### src/rtl/mul_arbiter.sv
// Round-robin arbiter sharing one fixed-latency pipelined multiplier among NREQ requesters,
// with a credit-gated response FIFO. Optional statistics counters under `MUL_ARB_STATS_EN.
module mul_arbiter #(
  parameter int WIDTH      = 8,
  parameter int NREQ       = 4,
  parameter int IDW        = $clog2(NREQ),
  parameter int MUL_LAT    = 2,
  parameter int FIFO_DEPTH = 4
) (
  input  logic                    clk,
  input  logic                    rst,
  input  logic [NREQ-1:0]         req_valid,
  output logic [NREQ-1:0]         req_ready,
  input  logic [NREQ*WIDTH-1:0]   req_x,
  input  logic [NREQ*WIDTH-1:0]   req_w,
  output logic [WIDTH-1:0]        mul_x,
  output logic [WIDTH-1:0]        mul_w,
  input  logic [2*WIDTH-1:0]      mul_p,
  output logic                    rsp_valid,
  input  logic                    rsp_ready,
  output logic [IDW-1:0]          rsp_id,
  output logic [2*WIDTH-1:0]      rsp_data,
`ifdef MUL_ARB_STATS_EN
  output logic [NREQ*16-1:0]      grant_cnt,
  output logic [15:0]             stall_cnt,
`endif
  output logic                    busy
);

  localparam int CNTW = $clog2(FIFO_DEPTH + 1);
  localparam int AW   = (FIFO_DEPTH > 1) ? $clog2(FIFO_DEPTH) : 1;
  localparam logic [CNTW:0] DEPTH_C = (CNTW+1)'(FIFO_DEPTH);

  function automatic logic [AW-1:0] ptr_inc(input logic [AW-1:0] p);
    return (p == AW'(FIFO_DEPTH - 1)) ? '0 : p + AW'(1);
  endfunction

`ifdef MUL_ARB_STATS_EN
  function automatic logic [15:0] sat_inc(input logic [15:0] c);
    return (c == 16'hFFFF) ? c : c + 16'd1;
  endfunction
`endif

  logic [IDW-1:0]             last;
  logic [IDW:0]               cand;
  logic [IDW-1:0]             gnt;
  logic                       found;
  logic                       can_issue;
  logic                       hs;
  logic [MUL_LAT-1:0]         tag_vld;
  logic [IDW-1:0]             tag_id [MUL_LAT];
  logic [CNTW-1:0]            inflight;
  logic signed [2*WIDTH-1:0]  fifo_data [FIFO_DEPTH];
  logic [IDW-1:0]             fifo_id [FIFO_DEPTH];
  logic [AW-1:0]              wr_ptr;
  logic [AW-1:0]              rd_ptr;
  logic [CNTW-1:0]            fifo_cnt;
  logic                       push;
  logic                       pop;

  // Credit: every issued op owns a FIFO slot from issue until it is popped.
  always_comb begin
    inflight = '0;
    for (int k = 0; k < MUL_LAT; k++) inflight = inflight + CNTW'(tag_vld[k]);
  end

  assign can_issue = ({1'b0, fifo_cnt} + {1'b0, inflight}) < DEPTH_C;

  // Arbitration stage: first valid requester after the last grant.
  always_comb begin
    found = 1'b0;
    gnt   = last;
    cand  = '0;
    for (int k = 1; k <= NREQ; k++) begin
      cand = {1'b0, last} + (IDW+1)'(k);
      if (cand >= (IDW+1)'(NREQ)) cand = cand - (IDW+1)'(NREQ);
      if (!found && req_valid[cand[IDW-1:0]]) begin
        found = 1'b1;
        gnt   = cand[IDW-1:0];
      end
    end
  end

  assign hs = found && can_issue && !rst;

  always_comb begin
    req_ready = '0;
    if (hs) req_ready[gnt] = 1'b1;
  end

  assign mul_x = hs ? req_x[gnt*WIDTH +: WIDTH] : '0;
  assign mul_w = hs ? req_w[gnt*WIDTH +: WIDTH] : '0;

  assign push      = tag_vld[MUL_LAT-1];
  assign rsp_valid = (fifo_cnt != '0) && !rst;
  assign pop       = rsp_valid && rsp_ready;
  assign rsp_id    = rsp_valid ? fifo_id[rd_ptr] : '0;
  assign rsp_data  = rsp_valid ? fifo_data[rd_ptr] : '0;
  assign busy      = !rst && ((inflight != '0) || (fifo_cnt != '0));

  // Control state: pointer, tag valids, FIFO occupancy.
  always_ff @(posedge clk) begin
    if (rst) begin
      last     <= IDW'(NREQ - 1);
      tag_vld  <= '0;
      wr_ptr   <= '0;
      rd_ptr   <= '0;
      fifo_cnt <= '0;
    end else begin
      if (hs) last <= gnt;
      tag_vld[0] <= hs;
      for (int k = 1; k < MUL_LAT; k++) tag_vld[k] <= tag_vld[k-1];
      if (push) wr_ptr <= ptr_inc(wr_ptr);
      if (pop)  rd_ptr <= ptr_inc(rd_ptr);
      case ({push, pop})
        2'b10:   fifo_cnt <= fifo_cnt + CNTW'(1);
        2'b01:   fifo_cnt <= fifo_cnt - CNTW'(1);
        default: fifo_cnt <= fifo_cnt;
      endcase
    end
  end

  // Tag delay line and FIFO storage: data only, qualified by the valids above.
  always_ff @(posedge clk) begin
    tag_id[0] <= gnt;
    for (int k = 1; k < MUL_LAT; k++) tag_id[k] <= tag_id[k-1];
    if (push) begin
      fifo_data[wr_ptr] <= mul_p;
      fifo_id[wr_ptr]   <= tag_id[MUL_LAT-1];
    end
  end

  a_no_overflow: assert property (@(posedge clk) disable iff (rst)
    !(push && fifo_cnt == CNTW'(FIFO_DEPTH)));

`ifdef MUL_ARB_STATS_EN
  always_ff @(posedge clk) begin
    if (rst) begin
      grant_cnt <= '0;
      stall_cnt <= '0;
    end else begin
      if (hs) grant_cnt[gnt*16 +: 16] <= sat_inc(grant_cnt[gnt*16 +: 16]);
      if (|req_valid && !can_issue) stall_cnt <= sat_inc(stall_cnt);
    end
  end
`endif

endmodule
### config.mk
export PLATFORM = ihp-sg13g2
export DESIGN_NAME = mul_arbiter
export DESIGN_NICKNAME = d
export VERILOG_FILES = /design/src/rtl/mul_arbiter.sv
export SDC_FILE = /design/constraint.sdc
export NUM_CORES = 1
export LEC_CHECK = 0
export ABC_AREA = 1
export BUFFER_PORTS_ARGS = -buffer_cell sg13g2_buf_2
export CORE_AREA = 30 30 161 164
export CTS_CLUSTER_DIAMETER = 200
export CTS_CLUSTER_SIZE = 7
export DETAILED_ROUTE_END_ITERATION = 8
export DIE_AREA = 0 0 191 194
export PLACE_DENSITY_LB_ADDON = 0.15
export SLEW_MARGIN = 20
export SYNTH_ARGS = -nofsm -noshare
export SYNTH_HDL_FRONTEND = slang
export SYNTH_SLANG_ARGS = --single-unit
### constraint.sdc
create_clock -name clk -period 1.7 [get_ports clk]
set_input_delay 0.085 -clock clk [delete_from_list [all_inputs] [get_ports clk]]
set_output_delay 0.085 -clock clk [all_outputs]
set_load 0.005 [all_outputs]
==> results of run 1 <==
[layer usage]
layer   wire length [um]  GRT usage, %  vias up  share of wire [%]
Metal4               923        0.2576        0                4.1
Metal5                 0             0        -                  0
Metal1                 -             -     2757                  -
Metal3             10030         12.57      160                 45
Metal2             11360         19.74     2355                 51
[critical path: cells and delay by family, from the launching register on]
family	cells	cell delay (ns)
buffers and inverters	5	0.47
XOR/XNOR	1	0.17
flip-flops	1	0.19
AND/OR/NAND/NOR	8	0.56
AO/OA/AOI/OAI	1	0.11
[area by class of cell]
type / instances / area (um2) / area share [%]
clock buffer: 17 / 391.9 / 3.157
clock inverter: 7 / 38.10 / 0.3069
inverter: 60 / 342.9 / 2.762
multi-input combinational: 473 / 4278 / 34.46
sequential: 89 / 4364 / 35.15
tie: 89 / 645.9 / 5.203
timing repair buffer: 239 / 2353 / 18.96
[sequential cells by signal, indices dropped and copies added (netlist names), named ones only]
| register | flops |
|---|---|
| fifo_data | 64 |
| tag_vld | 2 |
| rd_ptr | 2 |
| last | 2 |
| wr_ptr | 2 |
| fifo_cnt | 3 |
| tag_id | 4 |
| fifo_id | 8 |
[final timing paths]
kind                            cells after the start  slack (ns)                         to
worst min-delay path                                3        0.01  fifo_data[3][5]$_DFFE_PP_
worst max-delay path                               15       -0.21                   mul_x[3]
worst max register to register                     16        0.07       last[0]$_SDFFE_PP1P_
worst min register to register                      0        0.19       tag_id[0][2]$_DFF_P_
[metrics by stage]
stage | hold slack [ns] | setup WS, ns
after detailed placement | 0.1859 | -0.03711
after global placement | 0.1862 | 0.1040
after floorplan | 0.1836 | 0.3440
after global routing | 0.008211 | -0.3345
final | 0.009966 | -0.2127
after CTS | 0.003641 | -0.1688
[logic make-up after synthesis]
logic type                after synthesis  synth area share [%]
DFF                                    89                 47.11
other                                   1               0.07842
xor gates and xnor gates                4                0.6273
AOI/OAI and AO/OA                     141                 13.96
buffers and inverters                 104                 8.371
and+or+nand+nor                       328                 29.86
[cell usage after synthesis, types with 9 or more instances]
master | count | area [um2]
inv_1 | 59 | 321.1
a21oi_1 | 60 | 544.3
buf_1 | 32 | 232.2
nor2b_2 | 10 | 127.0
nand2b_1 | 36 | 326.6
nand2_1 | 109 | 791.1
nor3_1 | 9 | 81.65
dfrbpq_1 | 89 | 4360
o21ai_1 | 78 | 707.6
nand2_2 | 20 | 217.7
nor2_1 | 59 | 428.2
nand3_1 | 71 | 644.1
[power groups by stage]
stage	sequential [uW]	combinational, uW	clock, uW
finish	3920	4280	1250
detailed placement	3950	3130	0
CTS	3920	3700	1260
floorplan	3870	2330	0
global placement	3920	3010	0
global route	3970	4630	1340
[timing repair]
action | CTS | global route
hold endpoints to repair | 49 | 2
setup buffers | 15 | 17
endpoints found under the setup margin | 20 | 20
pin swaps | 12 | 22
hold buffers | 15 | 1
gates resized for setup | 35 | 48
==> impl_metrics.tcl, run 1 <==
set metrics [dict create \
    grt_start_max_net_pins 17 \
    required_ns 1.62 \
    fin_skew_ns 0.004822 \
    total_power_uw 9448 \
    drt-initial-drc-count 336 \
    tightest_slew_ns 0.3499 \
    ios 127 \
    seq_area_frac_synth_pct 47.11 \
    die_h_um 194 \
    sequentialPowerShare_pct 41.5 \
    die_x_um 191 \
    vdd_ir_drop_max_v 0.009597 \
    die-area_mm2 0.03705 \
    drcViolationCount 0 \
    drv_fanout 1 \
    ys_types 25 \
    start_util_pct 53.58 \
    intPower_uw 6460 \
    leakagePower_uw 0.3908 \
    finish.utilization_pct 71.87 \
    groute.usage.overall_pct 7.932 \
    netlist_area_mm2 0.009255 \
    n_antenna_cell 0 \
    grt_pass1_wl_mm 33.69 \
    clockRootBuffer "buf_4" \
    clk_pin_slew_ns 0.04 \
    clk_path_buf_depth 2 \
    min_period_over_period_pct 112.5 \
    routed_via_density 5.413 \
    powerDensity_mw_per_mm2 761.1 \
    area_growth_pct 34.13 \
    setup_ws_ns -0.2127 \
    slew_violations 0 \
    max-slew-margin-rel_pct 86.04 \
    fp.coreArea_mm2 0.01727 \
    stdcell_count 974 \
    wirelength_mm 22.31 \
    critical_path.cell_chain "buf_8, inv_8, nand2_2, nand2_2, nand2_2, nand2_2, a21oi_2, xnor2_1, buf_4, buf_8, nand3_1, nand2_2, nor2_2, nor2b_2, buf_2" \
    netlist_instances 667 \
    clockPowerShare_pct 13.2 \
    status "finished, violations left" \
    cp_common_cell "nand2_2" \
    hold_class "primary input to flip-flop" \
    final_cell_mix "136 x buf_2, 89 x tiehi, 87 x nand2_1, 87 x dfrbpq_1, 78 x o21ai_1" \
    arrival_ns 1.83 \
    first_pass_iters 4 \
    num-nets-final 1056 \
    hpwl_mm 17.16 \
    critPathMaxStageDelay_ns 0.19 \
    comb_power_share_pct 45.3 \
    dp.cells 906 \
    finalInstanceArea_mm2 0.01241 \
    cts_buffers 17 \
    failed_checks "max-fanout violations, negative setup slack" \
    n_tap_cell 0 \
    synth-warning-count 1 \
    r2r_start "last[0]$_SDFFE_PP1P_" \
    path_max_fanout 8 \
    grt_overflow 0 \
    port_buffers 126 \
    placed_area_mm2 0.01114 \
    clock_sinks 89 \
    cap_violations 0 \
    power.switching_uw 2987 \
    grt_pass1_vias 5262 \
    switching_share_pct 31.62 \
    hold_viol 0 \
    rows 35 \
    critical_path_class "flip-flop to primary output" \
    nFillCells 812 \
    ant_nets 0 \
    setup_viol 18 \
    min_period_ns 1.913 \
    cp_slowest_cell "dfrbpq_2" \
    synth.avg_cell_area_um2 13.88 \
    vias 5272 \
    layout_commonest_cell "buf_2" \
    routabilityCongestion 0.6311 \
    start_kind "flip-flop" \
    synthFlopType "dfrbpq_1" \
    drive_gt1_share_pct 26.18 \
    wl_per_cell_um 22.91 \
    synth-seq-cells 89 \
    hp-start "mul_p[5]" \
    rsz0062_at_grt "yes" \
    cts_tree "built" \
    finalSetupTns_ns -2.905 \
    fmax_mhz 522.8 \
    cp-startpoint "last[0]$_SDFFE_PP1P_" \
    clock_latency_ns 0.33 \
    cts_max_level 4 \
    endpoint_kind "primary output" \
    antenna_found_initial 0 \
]
No activity file was read; power rests on OpenSTA's default activity.
==> inputs of run 2 (changes only) <==
- CAP_MARGIN: unset -> 20
- TNS_END_PERCENT: unset -> 20
==> run 2 against run 1 <==
The flow still finishes with violations (max-fanout violations, negative setup slack). Final area decreased by 1.1%. Critical path type unchanged. Total power decreased by 2.2%. Largest cell class unchanged. Via count decreased by 0.46%. Die area unchanged. Global-route usage about the same. Highest routed layer is now Metal5. Worst hold slack improved by 0.0012 ns. Sequential power about the same. First-iteration DRC count increased by 0.89%. Combinational power decreased by 5%. Routed wire length decreased by 1.2%. Clock skew about the same.
==> impl_metrics.tcl, run 2 (same netlist as run 1, synthesis figures left out) <==
set metrics [dict create \
    setup_ws_ns -0.2414 \
    die_h_um 194 \
    min_period_ns 1.941 \
    arrival_ns 1.86 \
    rows 35 \
    routed_via_density 5.410 \
    die_x_um 191 \
    routabilityCongestion 0.6311 \
    cap_violations 0 \
    hold_viol 0 \
    tightest_slew_ns 0.3531 \
    powerDensity_mw_per_mm2 752.5 \
    fmax_mhz 515.1 \
    hpwl_mm 17.16 \
    largest_reg_flops 64 \
    ios 127 \
    rsz0062_at_grt "yes" \
    grt_pass1_vias 5251 \
    place_ws_ns -0.03711 \
    vdd_ir_drop_max_v 0.01106 \
    clock_latency_ns 0.33 \
    setup_viol 20 \
    required_ns 1.62 \
    cts_max_level 4 \
    hold_class "primary input to flip-flop" \
    multi_input_area_mm2 0.004224 \
    slew_violations 0 \
    largest-register "fifo_data" \
    top_regs "fifo_data: 64 flops, fifo_id: 8 flops, tag_id: 4 flops" \
    num-nets-final 1052 \
    clock_sinks 89 \
    grt_pass1_wl_mm 33.62 \
    drt-initial-drc-count 339 \
    endpoint_kind "primary output" \
    final_cell_mix "136 x buf_2, 95 x nand2_1, 89 x tiehi, 88 x dfrbpq_1, 78 x o21ai_1" \
    min_period_over_period_pct 114.2 \
    n_tap_cell 0 \
    failed_checks "max-fanout violations, negative setup slack" \
    regArea_mm2 0.004362 \
    critical_path_class "flip-flop to primary output" \
    area_growth_pct 32.72 \
    first_pass_iters 5 \
    nFillCells 828 \
    start_util_pct 53.58 \
    clockRootBuffer "buf_4" \
    max-slew-margin-rel_pct 85.92 \
    clk_pin_slew_ns 0.03 \
    die-area_mm2 0.03705 \
    grt_start_max_net_pins 17 \
    fp.coreArea_mm2 0.01727 \
    start_kind "flip-flop" \
    antenna_found_initial 0 \
    wl_per_cell_um 22.72 \
    vias 5248 \
    drive_gt1_share_pct 24.54 \
    port_buffers 126 \
    fin_skew_ns 0.004389 \
    drv_fanout 1 \
    finalInstanceArea_mm2 0.01228 \
    cts_buffers 17 \
    placed_area_mm2 0.01114 \
    drcViolationCount 0 \
    ant_nets 0 \
    n_antenna_cell 0 \
    status "finished, violations left" \
    wirelength_mm 22.04 \
    leakagePower_uw 0.3959 \
    cts_tree "built" \
    groute.usage.overall_pct 7.919 \
    layout_commonest_cell "buf_2" \
    path_max_fanout 8 \
    grt_overflow 0 \
    clk_path_buf_depth 2 \
]
## run 2: path summary, 6_finish.rpt
kind                        startpoint                         to  slack [ns]  cells past startpoint
hold reg to reg   tag_id[0][0]$_DFF_P_       tag_id[0][2]$_DFF_P_        0.19                      0
setup / recovery  last[0]$_SDFFE_PP1P_                   mul_w[7]       -0.24                     16
hold / removal                mul_p[5]  fifo_data[3][5]$_DFFE_PP_        0.01                      3
setup reg to reg  last[0]$_SDFFE_PP1P_       last[0]$_SDFFE_PP1P_        0.19                     14
## run 2: report_power, final
part           internal, uW  switching [uW]
combinational          1920            2160
clock                   721             522
sequential             3700             214
## run 2: stage by stage
stage,total power (uW),hold slack [ns],util [%],instances,setup TNS (ns)
detailed placement,7081,0.1859,64.52,906,-0.05641
global placement,6932,0.1862,64.52,906,0
floorplan,6208,0.1836,-,755,0
finish,9243,0.01118,71.11,970,-3.383
global route,9756,0.008211,71.11,970,-5.891
CTS,8873,0.003641,70.02,958,-2.660
## run 2: timing repair
item	in CTS	in global routing
pin swaps	12	13
gates resized for setup	35	26
hold buffers	15	1
setup buffers	14	11
gates cloned	0	0
endpoints found under the setup margin	20	20
hold endpoints to repair	49	2
## run 2: cell type report
cell class,instances,share of cell area (%)
sequential,89,35.51
multi-input combinational,473,34.39
tie,89,5.258
clock inverter,7,0.3102
clock buffer,17,3.191
timing repair buffer,235,18.57
inverter,60,2.777
## run 2: routing by layer
layer   global-route usage [%]  part of all wire [%]  wire length (um)
Metal4                  0.2576                   4.6              1008
Metal5                       0                 0.023                 5
Metal3                   12.53                    45              9862
Metal2                   19.73                    51             11160
## run 2: critical path, cell delays in order, from the launching register on
cell and delay [ns]:
dfrbpq_2 0.20, buf_8 0.10, inv_8 0.03, nand2_2 0.03, nand2_2 0.08, nand2_2 0.06, nand2_2 0.08, a21oi_2 0.11
xnor2_1 0.18, buf_1 0.12, buf_2 0.08, buf_2 0.08, nand3_1 0.12, nand2_1 0.08, nor2_1 0.05, nor2b_1 0.05
buf_2 0.09
==> inputs of run 3 (changes only) <==
==> constraint.sdc (replaced) <==
create_clock -name clk -period 1.7 [get_ports clk]
set_input_delay 0.085 -clock clk [delete_from_list [all_inputs] [get_ports clk]]
set_output_delay 0.085 -clock clk [all_outputs]
set_load 0.05 [all_outputs]
==> run 3 against run 2 <==
The run still ends with max-fanout violations, negative setup slack unresolved. Routed wire length up 4.7%. Final area grew 3.2%. First-iteration DRC count is 11% higher. Critical endpoint is now mul_x[1]. Highest routed layer unchanged.
==> impl_metrics.tcl, run 3 (same netlist as run 1, synthesis figures left out) <==
set metrics [dict create \
    status "finished, violations left" \
    failed_checks "max-fanout violations, negative setup slack" \
    grt_start_max_net_pins 17 \
    grt_pass1_vias 5287 \
    n_tap_cell 0 \
    largest_reg_flops 64 \
    ios 127 \
    start_util_pct 53.58 \
    layout_commonest_cell "buf_2" \
    power.switching_uw 3745 \
    wl_per_cell_um 23.77 \
    place_ws_ns -0.05709 \
    groute.usage.overall_pct 8.062 \
    path_max_fanout 8 \
    num-nets-final 1053 \
    clockPowerShare_pct 11.6 \
    routabilityCongestion 0.6259 \
    fmax_mhz 498.9 \
    grt_pass1_wl_mm 34.41 \
    start_kind "flip-flop" \
    drcViolationCount 0 \
    min_period_over_period_pct 117.9 \
    drv_fanout 1 \
    clk_pin_slew_ns 0.04 \
    final_cell_mix "113 x buf_2, 92 x nand2_1, 89 x tiehi, 86 x dfrbpq_1, 78 x o21ai_1" \
    arrival_ns 1.92 \
    wirelength_mm 23.08 \
    slew_violations 0 \
    largest-register "fifo_data" \
    powerDensity_mw_per_mm2 851.7 \
    first_pass_iters 5 \
    cts_buffers 17 \
    area_growth_pct 37.03 \
    drive_gt1_share_pct 25.85 \
    die-area_mm2 0.03705 \
    critical_path.cell_chain "buf_8, inv_8, nand2_2, nand2_2, nand2_2, nand2_2, buf_1, inv_2, nand2_2, nand2_2, nand2_2, nand2_2, nor2_2, buf_8, buf_8, nand2_2, nand2_1, nor2_1, nor2b_1, buf_8" \
    n_antenna_cell 0 \
    cts_max_level 4 \
    die_x_um 191 \
    clockRootBuffer "buf_4" \
    tightest_slew_ns 0.3683 \
    hold_class "primary input to flip-flop" \
    leakagePower_uw 0.3877 \
    clk_path_buf_depth 2 \
    critPathMaxStageDelay_ns 0.20 \
    rsz0062_at_grt "yes" \
    top_regs "fifo_data: 64 flops, fifo_id: 8 flops, tag_id: 4 flops" \
    hold_viol 0 \
    ant_nets 0 \
    clock_latency_ns 0.33 \
    required_ns 1.62 \
    min_period_ns 2.005 \
    setup_ws_ns -0.3045 \
    fin_skew_ns 0.007906 \
    intPower_uw 7056 \
    antenna_found_initial 0 \
    drt-initial-drc-count 377 \
    grt_overflow 0 \
    vdd_ir_drop_max_v 0.01166 \
    die_h_um 194 \
    cp_slowest_cell "dfrbpq_2" \
    fp.coreArea_mm2 0.01727 \
    finalSetupTns_ns -4.037 \
    cap_violations 0 \
    port_buffers 126 \
    switching_share_pct 34.67 \
    critical_path_class "flip-flop to primary output" \
    setup_viol 20 \
    cts_tree "built" \
    max-slew-margin-rel_pct 85.31 \
    cp_common_cell "nand2_2" \
    sequentialPowerShare_pct 36.3 \
    rows 35 \
    vias 5297 \
    finish.utilization_pct 73.42 \
    routed_via_density 5.455 \
    comb_power_share_pct 52.1 \
    endpoint_kind "primary output" \
    clock_sinks 89 \
    hpwl_mm 17.38 \
]
run 3: cell types whose count changed in the layout (fill, tap and decap cells not counted), moves of 2 or more:
cell / change
buf_2: -23
buf_4: +2
buf_8: +22
dfrbpq_1: -2
dfrbpq_2: +2
dlygate4sd3_1: -2
nand2_1: -3
nand2_2: +3
nor2_1: -2
nor2_2: +2
nor2b_1: -3
nor2b_2: +3
run 3: worst max-delay path, delay by kind of cell, from the launching register on:
family / cells / cell delay (ns)
buffers and inverters: 7 / 0.55
flip-flops: 1 / 0.20
AND/OR/NAND/NOR: 13 / 0.83
run 3: path summary, 6_finish.rpt:
path / start / endpoint / slack (ns) / depth (start not counted)
min reg2reg: tag_id[0][0]$_DFF_P_ / tag_id[0][2]$_DFF_P_ / 0.20 / 0
max: last[0]$_SDFFE_PP1P_ / mul_x[1] / -0.30 / 20
min: mul_p[8] / fifo_data[3][8]$_DFFE_PP_ / 0.01 / 3
max reg2reg: last[0]$_SDFFE_PP1P_ / last[0]$_SDFFE_PP1P_ / 0.28 / 14
run 3: repair_timing:
item | 4_1_cts | 5_1_grt
hold buffers | 14 | 0
cloned | 0 | 0
pin swaps | 8 | 23
gates resized for setup | 64 | 56
endpoints found under the setup margin | 20 | 26
endpoints found under the hold margin | 49 | 0
setup buffers | 15 | 7
run 3: per-layer routing:
metal,track usage [%],routed length [um]
Metal5,0,5
Metal4,0.2576,1203
Metal3,12.94,10220
Metal2,19.85,11660
run 3: cell type report:
| cell class | count | area, um2 |
|---|---|---|
| repair buffers | 236 | 2640 |
| multi-input cells | 473 | 4260 |
| tie cells | 89 | 645.9 |
| inverters | 60 | 341.1 |
| fillers | 797 | 4590 |
| clock buffers | 17 | 391.9 |
| clock inverters | 7 | 38.10 |
| flip-flops and latches | 89 | 4365 |
run 3: power by group through the flow:
| stage | Clock [uW] | Combinational, uW | Sequential, uW |
|---|---|---|---|
| floorplan | 0 | 2970 | 3870 |
| global placement | 0 | 3690 | 3920 |
| detailed placement | 0 | 3810 | 3950 |
| CTS | 1280 | 4580 | 3920 |
| global route | 1350 | 5990 | 3970 |
| finish | 1260 | 5620 | 3920 |
run 3: through the flow:
step	total power, uW	hold slack [ns]	std cells	area [um2]
after global routing	11310	0.001630	971	12680
after CTS	9780	0.002334	964	12290
after detailed placement	7757	0.1930	911	11180
after floorplan	6844	0.1836	755	9894
final	10800	0.009759	971	12680
after global placement	7615	0.1869	911	11180
